File: config.mk
export PLATFORM = ihp-sg13g2
export DESIGN_NAME = bus_arbiter
export DESIGN_NICKNAME = d
export VERILOG_FILES = /design/src/rtl/bus_arbiter.sv
export SDC_FILE = /design/constraint.sdc
export NUM_CORES = 1
export LEC_CHECK = 0
export BUFFER_PORTS_ARGS = -buffer_cell sg13g2_buf_2
export CAP_MARGIN = 10
export CORE_AREA = 20 20 83 86
export CTS_BUF_LIST = sg13g2_buf_4 sg13g2_buf_8
export CTS_CLUSTER_DIAMETER = 50
export CTS_CLUSTER_SIZE = 4
export DETAILED_ROUTE_END_ITERATION = 10
export DIE_AREA = 0 0 103 106
export GPL_TIMING_DRIVEN = 0
export HOLD_SLACK_MARGIN = 0.12
export PLACE_DENSITY_LB_ADDON = 0.2
export SYNTH_ARGS = -nofsm -noshare
export SYNTH_HDL_FRONTEND = slang
export SYNTH_SLANG_ARGS = --single-unit
export TNS_END_PERCENT = 100
File: constraint.sdc
create_clock -name clk -period 1 [get_ports clk]
set_input_delay 0.1 -clock clk [delete_from_list [all_inputs] [get_ports clk]]
set_output_delay 0.1 -clock clk [all_outputs]
set_load 0.01 [all_outputs]
File: src/rtl/bus_arbiter.sv
// ============================================================================
// Module  : bus_arbiter
// Brief   : Shared-bus arbiter with one-hot registered grant and idle
//           turnaround between tenures. Define BUS_ARB_ROUND_ROBIN_EN for
//           round-robin selection; the default build is fixed priority.
// Revision: 1.0 - initial release
// ============================================================================
`default_nettype none

module bus_arbiter #(
  parameter int NUM_MASTERS = 4,
  parameter int IDX_W       = 2,
  parameter int TURN_CYCLES = 1
) (
  input  logic                   clk,
  input  logic                   rst,
  input  logic [NUM_MASTERS-1:0] bus_req,
  output logic [NUM_MASTERS-1:0] bus_grant,
  output logic [IDX_W-1:0]       owner,
  output logic                   owner_valid,
  output logic                   bus_busy
);

  typedef enum logic [1:0] {
    S_IDLE  = 2'd0,
    S_GRANT = 2'd1,
    S_TURN  = 2'd2
  } state_t;

  localparam logic [1:0]       C_TURN_LOAD = 2'(TURN_CYCLES);
  localparam logic [IDX_W-1:0] C_LAST_IDX  = IDX_W'(NUM_MASTERS - 1);

  state_t                 r_state, w_state_nxt;
  logic [NUM_MASTERS-1:0] r_grant, w_grant_nxt;
  logic [IDX_W-1:0]       r_owner, w_owner_nxt;
  logic [1:0]             r_cnt,   w_cnt_nxt;
  logic                   w_any;
  logic [IDX_W-1:0]       w_win;

`ifdef BUS_ARB_ROUND_ROBIN_EN
  localparam logic [IDX_W:0] C_NUM = (IDX_W+1)'(NUM_MASTERS);

  logic [IDX_W-1:0]         r_ptr, w_ptr_nxt;
  logic [2*NUM_MASTERS-1:0] w_dbl;
  logic [NUM_MASTERS-1:0]   w_rot;
  logic [IDX_W-1:0]         w_off;
  logic [IDX_W:0]           w_sum;

  // Rotate requests so the pointer position sits at bit 0, pick the lowest
  // set bit, then map the offset back to an absolute index.
  always_comb begin
    w_dbl = {bus_req, bus_req} >> r_ptr;
    w_rot = w_dbl[NUM_MASTERS-1:0];
    w_off = '0;
    for (int i = NUM_MASTERS - 1; i >= 0; i--) begin
      if (w_rot[i]) w_off = IDX_W'(i);
    end
    w_sum = {1'b0, r_ptr} + {1'b0, w_off};
    if (w_sum >= C_NUM) w_sum = w_sum - C_NUM;
    w_win = w_sum[IDX_W-1:0];
  end
`else
  always_comb begin
    w_win = '0;
    for (int i = NUM_MASTERS - 1; i >= 0; i--) begin
      if (bus_req[i]) w_win = IDX_W'(i);
    end
  end
`endif

  assign w_any = |bus_req;

  always_ff @(posedge clk or negedge rst) begin
    if (!rst) begin
      r_state <= S_IDLE;
      r_grant <= '0;
      r_owner <= '0;
      r_cnt   <= '0;
`ifdef BUS_ARB_ROUND_ROBIN_EN
      r_ptr   <= '0;
`endif
    end else begin
      r_state <= w_state_nxt;
      r_grant <= w_grant_nxt;
      r_owner <= w_owner_nxt;
      r_cnt   <= w_cnt_nxt;
`ifdef BUS_ARB_ROUND_ROBIN_EN
      r_ptr   <= w_ptr_nxt;
`endif
    end
  end

  always_comb begin
    w_state_nxt = r_state;
    w_grant_nxt = r_grant;
    w_owner_nxt = r_owner;
    w_cnt_nxt   = r_cnt;
`ifdef BUS_ARB_ROUND_ROBIN_EN
    w_ptr_nxt   = r_ptr;
`endif
    case (r_state)
      S_IDLE: begin
        if (w_any) begin
          w_grant_nxt        = '0;
          w_grant_nxt[w_win] = 1'b1;
          w_owner_nxt        = w_win;
          w_state_nxt        = S_GRANT;
`ifdef BUS_ARB_ROUND_ROBIN_EN
          w_ptr_nxt = (w_win == C_LAST_IDX) ? '0 : w_win + 1'b1;
`endif
        end
      end
      S_GRANT: begin
        // No preemption: only the owner releasing its request ends the tenure.
        if (!bus_req[r_owner]) begin
          w_grant_nxt = '0;
          w_owner_nxt = '0;
          if (TURN_CYCLES > 0) begin
            w_cnt_nxt   = C_TURN_LOAD;
            w_state_nxt = S_TURN;
          end else begin
            w_state_nxt = S_IDLE;
          end
        end
      end
      S_TURN: begin
        if (r_cnt <= 2'd1) begin
          w_cnt_nxt   = '0;
          w_state_nxt = S_IDLE;
        end else begin
          w_cnt_nxt = r_cnt - 2'd1;
        end
      end
      default: begin
        w_state_nxt = S_IDLE;
        w_grant_nxt = '0;
        w_owner_nxt = '0;
        w_cnt_nxt   = '0;
      end
    endcase
  end

  assign bus_grant   = r_grant;
  assign owner       = r_owner;
  assign owner_valid = |r_grant;
  assign bus_busy    = (r_state != S_IDLE);

endmodule

`default_nettype wire

# Word-level counts from Yosys, hierarchy flattened
# Index checks and enable logic that the tools add are counted.
# word_totals
register_bits	10
input_bits	6
word_cells	45
# classes
add_sub_neg	1
magnitude_cmp	4
n_eq_ne	5
muxes	21
bitwise_logic	2
n_reduce_logical	8
# ops
op	count
$mux 2	11
$pmux 2 s3	3
$pmux 4 s3	1
$mux 4	2
$reduce_or 4->1	2
$lt 2x3->1 const B	2
$ne 2x2->1 const B	3
$reduce_and 3->1	2
$bmux 1 s2	1
$demux 1 s2	1
$eq 2x1->1 const B	1
$eq 2x2->1 const B	1
$ge 2x1->1 const B	1
$le 2x1->1 const B	1
$logic_not 2->1	1
$mux 1	2
$not 1->1	2
$reduce_and 2->1	1
$reduce_bool 2->1	1
$sub 2x1->2 const B	1
$logic_and 1x1->1	1

# Logic depth before layout (Yosys ltp)
# Gate-level depths: netlist (run 1).
# logic_depth
ltp_word	10
depth_mapped	5
ltp_nobuf	4

# Worst setup path after synthesis (run 1)
# Ideal clock, no wire load.
# synth_path
path_kind	register to register
startpoint	reg r_owner[0] (netlist: owner[0])
endpoint	reg r_grant[0] (netlist: bus_grant[0])
setup_ps	123
arrival_time_ps	730
slack_ps	147
stages_incl_launch_ff	5
synth_period_minus_slack_ps	853
path_cell_list	dfrbpq_1 -> mux4_1 -> and2_1 -> o21ai_1 -> a21oi_1
# synth_via
elab_chain_len	4
# synth_rtl
item	line_no	text
start, declared	35	logic [IDX_W-1:0] r_owner, w_owner_nxt;
start signal, assigned	85	r_owner <= w_owner_nxt;
$bmux 1 s2	115	if (!bus_req[r_owner]) begin
$mux 1 (implied by the code)	115	
$ne 2x2->1 (no source line)	--	
$reduce_and 3->1 (no source line)	--	
end signal, assigned	84	r_grant <= w_grant_nxt;
end, declared	34	logic [NUM_MASTERS-1:0] r_grant, w_grant_nxt;
# No other way between the ends. The select of a mux whose other input is x is not followed.
# A chain may end at the register's enable or synchronous reset.

# Worst setup path in the final report (run 1)
# layout_path
startpoint	reg r_state[1]
endpoint	out bus_busy
# layout_via
elab_chain_len	1
# layout_rtl
item	line_no	text
start, declared	33	state_t r_state, w_state_nxt;
start signal, assigned	83	r_state <= w_state_nxt;
$reduce_bool 2->1	146	assign bus_busy = (r_state != S_IDLE);
end, declared	21	output logic bus_busy
# No other way between the ends.

==> metrics.md, run 1 <==
| Metric | Value |
|---|---|
| DRT Pass-1 Iters | 4 |
| Die Ht | 106 um |
| Design Power | 1.73 mW |
| Syn Nets | 82 |
| GR peak layer | Metal2 |
| Post-DP HPWL | 1860 um |
| Internal | 1.21 mW |
| Design area | 1340 sq um |
| Vias per cell | 6.20 |
| Worst hold slack | 125 ps |
| PwrDens | 1290 nW/um^2 |
| Worst-path maximum fanout | 8 |
| Post-DP Area | 1300 sq um |
| Post-synth top area share | 42.3% |
| GRT Resource Usage Total | 3.18% |
| CTS H-tree lvls | 1 |
| First-pass GRT wire length | 3730 um |
| Layout fillers | 254 |
| CTS root buf | buf_4 |
| Vias post-DR | 589 |
| Worst Path Arrival | 840 ps |
| Seq pwr share | 49.0% |
| Final wirelength | 2290 um |
| Nets | 103 |
| Die Wd | 103 um |
| Mapped cell area | 1160 sq um |
| Area grow syn2layout | 16.1% |
| Cell repeated most along the worst path | buf_2 |
| Clock skew | 0.976 ps |
| Antenna-violating nets left | 0 |
| Syn Area/Cell | 15.2 sq um |
| Final Setup Violations | 0 |
| Die footprint | 10,900 sq um |
| Metal3 Resource Use GR | 5.00% |
| Maximum vdd drop | 7520 uV |
| Global route overflow | 0 |
| Routed len/inst | 24.1 um |
| Crit path time final | 944 ps |
| Post-Synthesis Cells | 76 |
| Critical path type | flop to output port |
| Clock share of power | 11.3% |
| Normalized max-slew margin | 90.7% |
| CTS Buf Count | 3 |
| Post-CTS Setup Bufs | 0 |
| Netlist cell types | 24 |
| Top cells by area, synth | dfrbpq_1, o21ai_1, nand2b_1 |
| Total clock sinks | 10 |
| Share of layout cells above drive strength 1 | 24.2% |
| Vias in the first global route | 608 |
| GR Util Metal4 | 0% |
| CTS tree | built |
| Critical path startpoint category | flop |
| Clock latency on the worst-skew pair | 170 ps |
| WL Metal3 | 981 um |
| Fin Setup TNS | 0 ps |
| Pin count of the biggest net entering global routing | 9 |
| Grt Metal2 use | 8.18% |
| Most frequent cell after synthesis | o21ai_1 |
| CTS Hold Bufs | 0 |
| Clock transition at the registers of the reported paths | 40 ps |
| Synthesis-stage register bit count | 10 |
| Measured slew at the worst slew-check pin | 233 ps |
| Biggest cell delay along the critical path | 230 ps |
| GPL Wtd Cong | 0.453 |
| Final critical-path share of the clock period | 94.4% |
| Worst-path cell chain | buf_2, buf_2, or2_1, buf_2 |
| Core area | 3770 sq um |
| RSZ-0062 raised after global routing | no |
| Post-synth top cells | o21ai_1, dfrbpq_1, nand2b_1, inv_1 |
| Pins over their fanout limit | 0 |
| Initial Utilization | 30.7% |
| Fin. Hold Viols | 0 |
| Wl on Metal2 | 1260 um |
| Synthesis warning total | 1 |
| Fmax | 1060 MHz |
| Initial DRC count | 73 |
| Port buffer count | 13 |
| P_leak | 157 nW |
| CP required | 900 ps |
| Largest area contributor in the netlist | dfrbpq_1 |
| # DRC | 0 |
| Run status | complete, no violations |
| Sw Share | 29.9% |
| Slowest stage cell, crit path | dfrbpq_1 |
| Max cap viols | 0 |
| Final Max Tran Viols | 0 |
| Io pins | 14 |
| NetSw | 0.516 mW |
| Sequential area share after synthesis | 42.3% |
| Diode count | 0 |
| Clock buffer depth | 2 |
| Hold Crit Class | input port to async pin |
| Initial antenna violation count | 0 |
| Number of well taps | 0 |
| Synth Flop Type | dfrbpq_1 |
| Comb pwr share | 39.7% |
| Routed length on Metal4 | 54 um |
| Num rows | 16 |
| Crit. End Element | output port |
[metrics by stage]
step	util (%)	worst slack [ps]	cells
global route	35.6	7.83	95
floorplan	-	147	76
global placement	33.8	95.4	89
CTS	35.6	53.9	95
detailed placement	34.4	66.9	92
finish	35.6	56.2	95
[cell families after synthesis]
kind of cell	Yosys count	synth area share, %
compound gates	18	14.4
buf+inv	8	4.23
flops	10	42.3
mux	4	7.99
simple gates	36	31.0
[repair_timing]
item	CTS	global route
pin swaps	0	0
cloned	0	0
endpoints found under the setup margin	1	1
resized for setup	1	1
[placed cells by master (no fill, tap or decap), drive strengths merged]
cell type / count
buf: 21
o21ai: 13
dfrbpq: 10
nand2b: 7
inv: 6
nor2b: 5
nor3: 5
or2: 3
mux2: 3
a21oi: 3
nor2: 3
and2: 3
nand2: 3
nand3b: 2
a22oi: 2
and3: 2
or4: 1
nor4: 1
mux4: 1
nand3: 1
[registers in the layout, indices dropped and copies added, names as in the netlist]
signal and cells:
owner 2, r_cnt 2, bus_grant 4, r_state 2
[path summary, 6_finish.rpt]
kind	start	to	slack, ps	cells after the start
worst min register to register	r_cnt[1]	r_cnt[1]	270	1
min in group clk	bus_req[3]	owner[0]	200	3
worst max-delay path	r_state[1]	bus_busy	60	4
max in group asynchronous	rst	owner[0]	580	2
worst min-delay path	rst	bus_grant[3]	130	1
worst max register to register	owner[0]	bus_grant[0]	90	4
[area by class of cell]
class                   count  area [sq um]  share of cell area (%)
repair buffers             16           143                    10.7
flip-flops and latches     10           490                    36.4
multi-input cells          58           619                    46.0
inverters                   6          32.7                    2.43
plain buffers               2          16.3                    1.21
clock buffers               3          43.5                    3.24
[power groups by stage]
stage	Sequential, mW	Clock, mW	Combinational, mW
3_3_place_gp	0.847	0	0.666
4_1_cts	0.846	0.199	0.692
3_5_place_dp	0.856	0	0.680
5_1_grt	0.864	0.211	0.759
2_1_floorplan	0.841	0	0.457
6_report	0.846	0.196	0.686
[metal layers]
layer	part of all wire [%]	up-vias
Metal1	-	315
Metal2	55	260
Metal3	43	14
Metal4	2.4	0
Metal5	0	-
[critical path: cells and delay by family (launching register included)]
kind	cells	cell delay, ps
DFF	1	230
buffers and inverters	3	340
and+or+nand+nor	1	110
Power figures use the tool's default switching activity.
==> run 2, diff against run 1 <==
--- a/config.mk
+++ b/config.mk
@@ -8,7 +8,6 @@
 export BUFFER_PORTS_ARGS = -buffer_cell sg13g2_buf_2
 export CAP_MARGIN = 10
 export CORE_AREA = 20 20 83 86
-export CTS_BUF_LIST = sg13g2_buf_4 sg13g2_buf_8
 export CTS_CLUSTER_DIAMETER = 50
 export CTS_CLUSTER_SIZE = 4
 export DETAILED_ROUTE_END_ITERATION = 10
==> metrics.md, run 2 (synthesis gave the netlist of run 1 again) <==
| Metric | Value |
|---|---|
| Num rows | 16 (unchanged) |
| Pins over their fanout limit | 0 (unchanged) |
| Vias in the first global route | 608 (unchanged) |
| WL Metal3 | 979 um (-0.20%) |
| Die Wd | 103 um (unchanged) |
| Maximum vdd drop | 8090 uV (+7.6%) |
| Post-CTS Setup Bufs | 0 (unchanged) |
| Total clock sinks | 10 (unchanged) |
| GRT Resource Usage Total | 3.18% (unchanged) |
| DRT Pass-1 Iters | 4 (unchanged) |
| Most common cell after layout, fill and taps aside | buf_2 |
| Clock skew | 4.20 ps (+3.22 ps) |
| CTS Buf Count | 3 (unchanged) |
| Clock buffer depth | 2 (unchanged) |
| Critical path type | flop to output port |
| Max cap viols | 0 (unchanged) |
| Area grow syn2layout | 14.9% |
| # DRC | 0 (unchanged) |
| Fin. Hold Viols | 0 (unchanged) |
| Post-DP HPWL | 1860 um (unchanged) |
| Number of well taps | 0 (unchanged) |
| Normalized max-slew margin | 90.8% (about the same) |
| Commonest non-fill, non-tap cells in the layout | buf_2, o21ai_1, dfrbpq_1 |
| Antenna-violating nets left | 0 (unchanged) |
| Initial DRC count | 75 (+2.7%) |
| CP required | 900 ps (about the same) |
| Pin count of the biggest net entering global routing | 9 (unchanged) |
| Worst-path maximum fanout | 8 (unchanged) |
| Nets | 103 (unchanged) |
| Port buffer count | 13 (unchanged) |
| Wl on Metal2 | 1280 um (+1.9%) |
| Post-DP Area | 1300 sq um (unchanged) |
| Die footprint | 10,900 sq um (unchanged) |
| Core area | 3770 sq um (unchanged) |
| Global route overflow | 0 (unchanged) |
| CTS Hold Bufs | 0 (unchanged) |
| Vias per cell | 6.09 (-1.7%) |
| Final critical-path share of the clock period | 90.8% (-3.6 points) |
| Clock latency on the worst-skew pair | 160 ps (about the same) |
| CTS tree | built |
| Top sig layer | Metal4 |
| Crit path time final | 908 ps (-36.2 ps) |
| PwrDens | 1260 nW/um^2 (-2.0%) |
| Worst Path Arrival | 810 ps (-30 ps) |
| Share of layout cells above drive strength 1 | 25.3% (+1.1 points) |
| CTS root buf | buf_2 |
| Design area | 1330 sq um (-1.1%) |
| First-pass GRT wire length | 3730 um (unchanged) |
| Final wirelength | 2290 um (-0.13%) |
| CTS H-tree lvls | 1 (unchanged) |
| GPL Wtd Cong | 0.453 (unchanged) |
| Run status | complete, no violations |
| Fmax | 1100 MHz (+4.0%) |
| Hold Crit Class | input port to async pin |
| Critical path startpoint category | flop |
| Initial antenna violation count | 0 (unchanged) |
| P_leak | 157 nW (+0.25%) |
| Max FFs per register | 4 (unchanged) |
| RSZ-0062 raised after global routing | no |
| Die Ht | 106 um (unchanged) |
| Io pins | 14 (unchanged) |
| Measured slew at the worst slew-check pin | 232 ps (-1.46 ps) |
| Crit. End Element | output port |
| Clock transition at the registers of the reported paths | 60 ps (+20 ps) |
| Final Setup Violations | 0 (unchanged) |
| Layout fillers | 255 (+0.39%) |
| Final Max Tran Viols | 0 (unchanged) |
| Cells on worst reg2reg path | 4 (unchanged) |
| Routed length on Metal4 | 29 um (-46%) |
| Diode count | 0 (unchanged) |
| Routed len/inst | 24.1 um (-0.13%) |
| Fin Setup TNS | 0 ps (unchanged) |
| Vias post-DR | 579 (-1.7%) |
| Initial Utilization | 30.7% (unchanged) |
run 2: cell count changes in the layout (fill, tap and decap cells not counted):
cell / change
buf_4: -3
buf_2: +3
dfrbpq_1: -1
dfrbpq_2: +1
run 2: cell type report:
type                            count  area, sq um  share of cell area [%]
Inverter                            6         32.7                    2.46
Buffer                              2         16.3                    1.23
Sequential cell                    10          492                    37.0
Timing Repair Buffer               16          143                    10.8
Clock buffer                        3         27.2                    2.05
Multi-Input combinational cell     58          619                    46.5
run 2: layer usage:
layer / up-vias / global-route usage (%)
Metal5: - / 0
Metal4: 0 / 0
Metal3: 9 / 5.00
Metal2: 257 / 8.18
Metal1: 313 / -
run 2: per-stage QoR:
step / hold slack (ps) / setup slack, ps / std cells / power [mW] / utilization (%)
final: 127 / 92.4 / 95 / 1.68 / 35.2
after global routing: 125 / 10.9 / 95 / 1.78 / 35.2
after CTS: 129 / 49.7 / 95 / 1.68 / 35.1
after detailed placement: 266 / 66.9 / 92 / 1.54 / 34.4
after global placement: 264 / 95.4 / 89 / 1.51 / 33.8
after floorplan: 197 / 147 / 76 / 1.30 / -
run 2: what timing repair did:
item	CTS	global route
endpoints found under the setup margin	1	3
pin swaps	0	0
endpoints found under the hold margin	0	0
resized for setup	1	2
run 2: final timing paths:
kind,start,endpoint,slack (ps)
hold reg to reg,r_cnt[1],r_cnt[1],280
setup / recovery,r_state[1],bus_busy,90
min in group clk,bus_req[1],owner[0],210
hold / removal,rst,bus_grant[3],130
setup reg to reg,owner[1],bus_grant[1],90
max in group asynchronous,rst,owner[0],570
run 2: power by group:
group          switching (mW)  internal [mW]
Sequential              0.110          0.736
Clock                  0.0804         0.0597
Combinational           0.323          0.366
Total                   0.514           1.16
run 2: critical path, cell delays in order (launching register included):
cell and delay (ps):
dfrbpq_2 210, buf_2 90, buf_2 120, or2_1 140, buf_2 90
==> run 3, diff against run 2 <==
--- a/config.mk
+++ b/config.mk
@@ -7,11 +7,11 @@
 export LEC_CHECK = 0
 export BUFFER_PORTS_ARGS = -buffer_cell sg13g2_buf_2
 export CAP_MARGIN = 10
-export CORE_AREA = 20 20 83 86
+export CORE_AREA = 18 18 81 84
 export CTS_CLUSTER_DIAMETER = 50
 export CTS_CLUSTER_SIZE = 4
 export DETAILED_ROUTE_END_ITERATION = 10
-export DIE_AREA = 0 0 103 106
+export DIE_AREA = 0 0 99 102
 export GPL_TIMING_DRIVEN = 0
 export HOLD_SLACK_MARGIN = 0.12
 export PLACE_DENSITY_LB_ADDON = 0.2
==> constraint.sdc (replaced) <==
create_clock -name clk -period 1.2 [get_ports clk]
set_input_delay 0.12 -clock clk [delete_from_list [all_inputs] [get_ports clk]]
set_output_delay 0.12 -clock clk [all_outputs]
set_load 0.01 [all_outputs]
==> metrics.md, run 3 (synthesis gave the netlist of run 1 again) <==
| Metric | Value |
|---|---|
| Run status | complete, no violations |
| Most common cell after layout, fill and taps aside | buf_2 |
| PwrDens | 1040 nW/um^2 (-17%) |
| Clock transition at the registers of the reported paths | 50 ps (about the same) |
| RSZ-0062 raised after global routing | no |
| Io pins | 14 (unchanged) |
| CTS tree | built |
| Final Max Tran Viols | 0 (unchanged) |
| CTS root buf | buf_2 |
| # DRC | 0 (unchanged) |
| Clock latency on the worst-skew pair | 150 ps (about the same) |
| Worst Path Arrival | 880 ps (+70 ps) |
| CTS H-tree lvls | 1 (unchanged) |
| Final wirelength | 2200 um (-3.8%) |
| Measured slew at the worst slew-check pin | 244 ps (+12.0 ps) |
| Diode count | 0 (unchanged) |
| Port buffer count | 13 (unchanged) |
| Crit path time final | 1000 ps |
| Commonest non-fill, non-tap cells in the layout | buf_2, o21ai_1, dfrbpq_1 |
| Routed len/inst | 23.2 um (-3.8%) |
| Number of well taps | 0 (unchanged) |
| P_leak | 171 nW (+8.9%) |
| GR peak layer | Metal2 |
| Hold Crit Class | input port to async pin |
| Global route overflow | 0 (unchanged) |
| GRT Resource Usage Total | 3.37% (+0.19 points) |
| Max FFs per register | 4 (unchanged) |
| Vias per cell | 5.81 (-4.7%) |
| Metal3 Resource Use GR | 5.46% (+0.46 points) |
| Layout Cells excl Fill | 95 (unchanged) |
| Post-CTS Setup Bufs | 0 (unchanged) |
| Clock buffer depth | 2 (unchanged) |
| Maximum vdd drop | 6840 uV (-15%) |
| Clock skew | 0.704 ps (-3.49 ps) |
| Critical path type | flop to output port |
| Dpl cells | 92 (unchanged) |
| CTS Buf Count | 3 (unchanged) |
| Initial antenna violation count | 0 (unchanged) |
| Design Power | 1.38 mW (-18%) |
| Final critical-path share of the clock period | 83.6% |
| DRT Pass-1 Iters | 4 (unchanged) |
| Post-DP HPWL | 1780 um (-4.0%) |
| Max cap viols | 0 (unchanged) |
| Core area | 4010 sq um (+6.2%) |
| Vias in the first global route | 607 (-0.16%) |
| Antenna-violating nets left | 0 (unchanged) |
| Nets | 103 (unchanged) |
| Fin Setup TNS | 0 ps (unchanged) |
| Pin count of the biggest net entering global routing | 9 (unchanged) |
| CTS Hold Bufs | 0 (unchanged) |
| First-pass GRT wire length | 3700 um (-0.78%) |
| Grt Metal2 use | 8.27% (+0.091 points) |
| GR Util Metal4 | 0% (unchanged) |
| Die footprint | 10,100 sq um (-7.5%) |
| Crit. End Element | output port |
| Layout fillers | 275 (+7.8%) |
| Normalized max-slew margin | 90.3% (-0.48 points) |
| Fin util | 33.0% (-2.2 points) |
| GPL Wtd Cong | 0.457 (+0.77%) |
| Vias post-DR | 552 (-4.7%) |
| Die Ht | 102 um (-3.8%) |
| Critical path startpoint category | flop |
| Num rows | 17 (+1) |
| Total clock sinks | 10 (unchanged) |
| Area grow syn2layout | 14.4% |
| Final Setup Violations | 0 (unchanged) |
| CP required | 1080 ps (+180 ps) |
| Share of layout cells above drive strength 1 | 22.1% (-3.2 points) |
| Pins over their fanout limit | 0 (unchanged) |
| Worst-path maximum fanout | 8 (unchanged) |
| Initial DRC count | 42 (-44%) |
| Initial Utilization | 28.9% (-1.8 points) |
| Fin. Hold Viols | 0 (unchanged) |
| Die Wd | 99 um (-3.9%) |
| Post_cts resized | 0 (-1) |
| Fmax | 996 MHz |
## run 3: cell types whose count changed in the layout (fill, tap and decap cells not counted)
cell,previous run,this run
dfrbpq_2,1,0
buf_1,2,4
buf_2,19,17
dfrbpq_1,9,10
## run 3: power breakdown
group / internal, mW / total, mW / switching (mW)
Clock: 0.0496 / 0.114 / 0.0638
Sequential: 0.611 / 0.704 / 0.0929
Combinational: 0.298 / 0.560 / 0.262
## run 3: path summary, 6_finish.rpt
check                           start      endpoint  slack, ps  cells past startpoint
setup / recovery           r_state[1]      bus_busy        200                      4
min in group clk           bus_req[3]      owner[0]        230                      3
setup reg to reg           r_state[0]      owner[0]        250                      5
hold / removal                    rst  bus_grant[2]        150                      1
max in group asynchronous         rst      owner[0]        740                      2
hold reg to reg              r_cnt[1]      r_cnt[1]        270                      1
## run 3: worst max-delay path, cell delays in order, from the launching register on
cell	delay, ps
dfrbpq_1	230
buf_2	110
buf_1	150
or2_1	140
buf_2	90
## run 3: area by class of cell
| class | instances | area [sq um] | share of cell area, % |
|---|---|---|---|
| inverters | 6 | 32.7 | 2.47 |
| plain buffers | 2 | 16.3 | 1.23 |
| clock buffers | 3 | 27.2 | 2.05 |
| repair buffers | 16 | 140 | 10.5 |
| flip-flops and latches | 10 | 490 | 37.0 |
| multi-input cells | 58 | 619 | 46.7 |
## run 3: layer usage
layer   wire length (um)  vias to the layer above  part of all wire (%)
Metal1                 -                      311                     -
Metal2              1260                      232                    57
Metal3               920                        9                    42
Metal4                28                        0                   1.3
Metal5                 0                        -                     0
## run 3: per-stage QoR
step / worst slack, ps / hold slack, ps / cell area (sq um)
2_1_floorplan: 347 / 217 / 1160
3_3_place_gp: 289 / 263 / 1280
3_5_place_dp: 270 / 264 / 1300
4_1_cts: 170 / 140 / 1320
5_1_grt: 99.4 / 131 / 1320
6_report: 196 / 149 / 1320
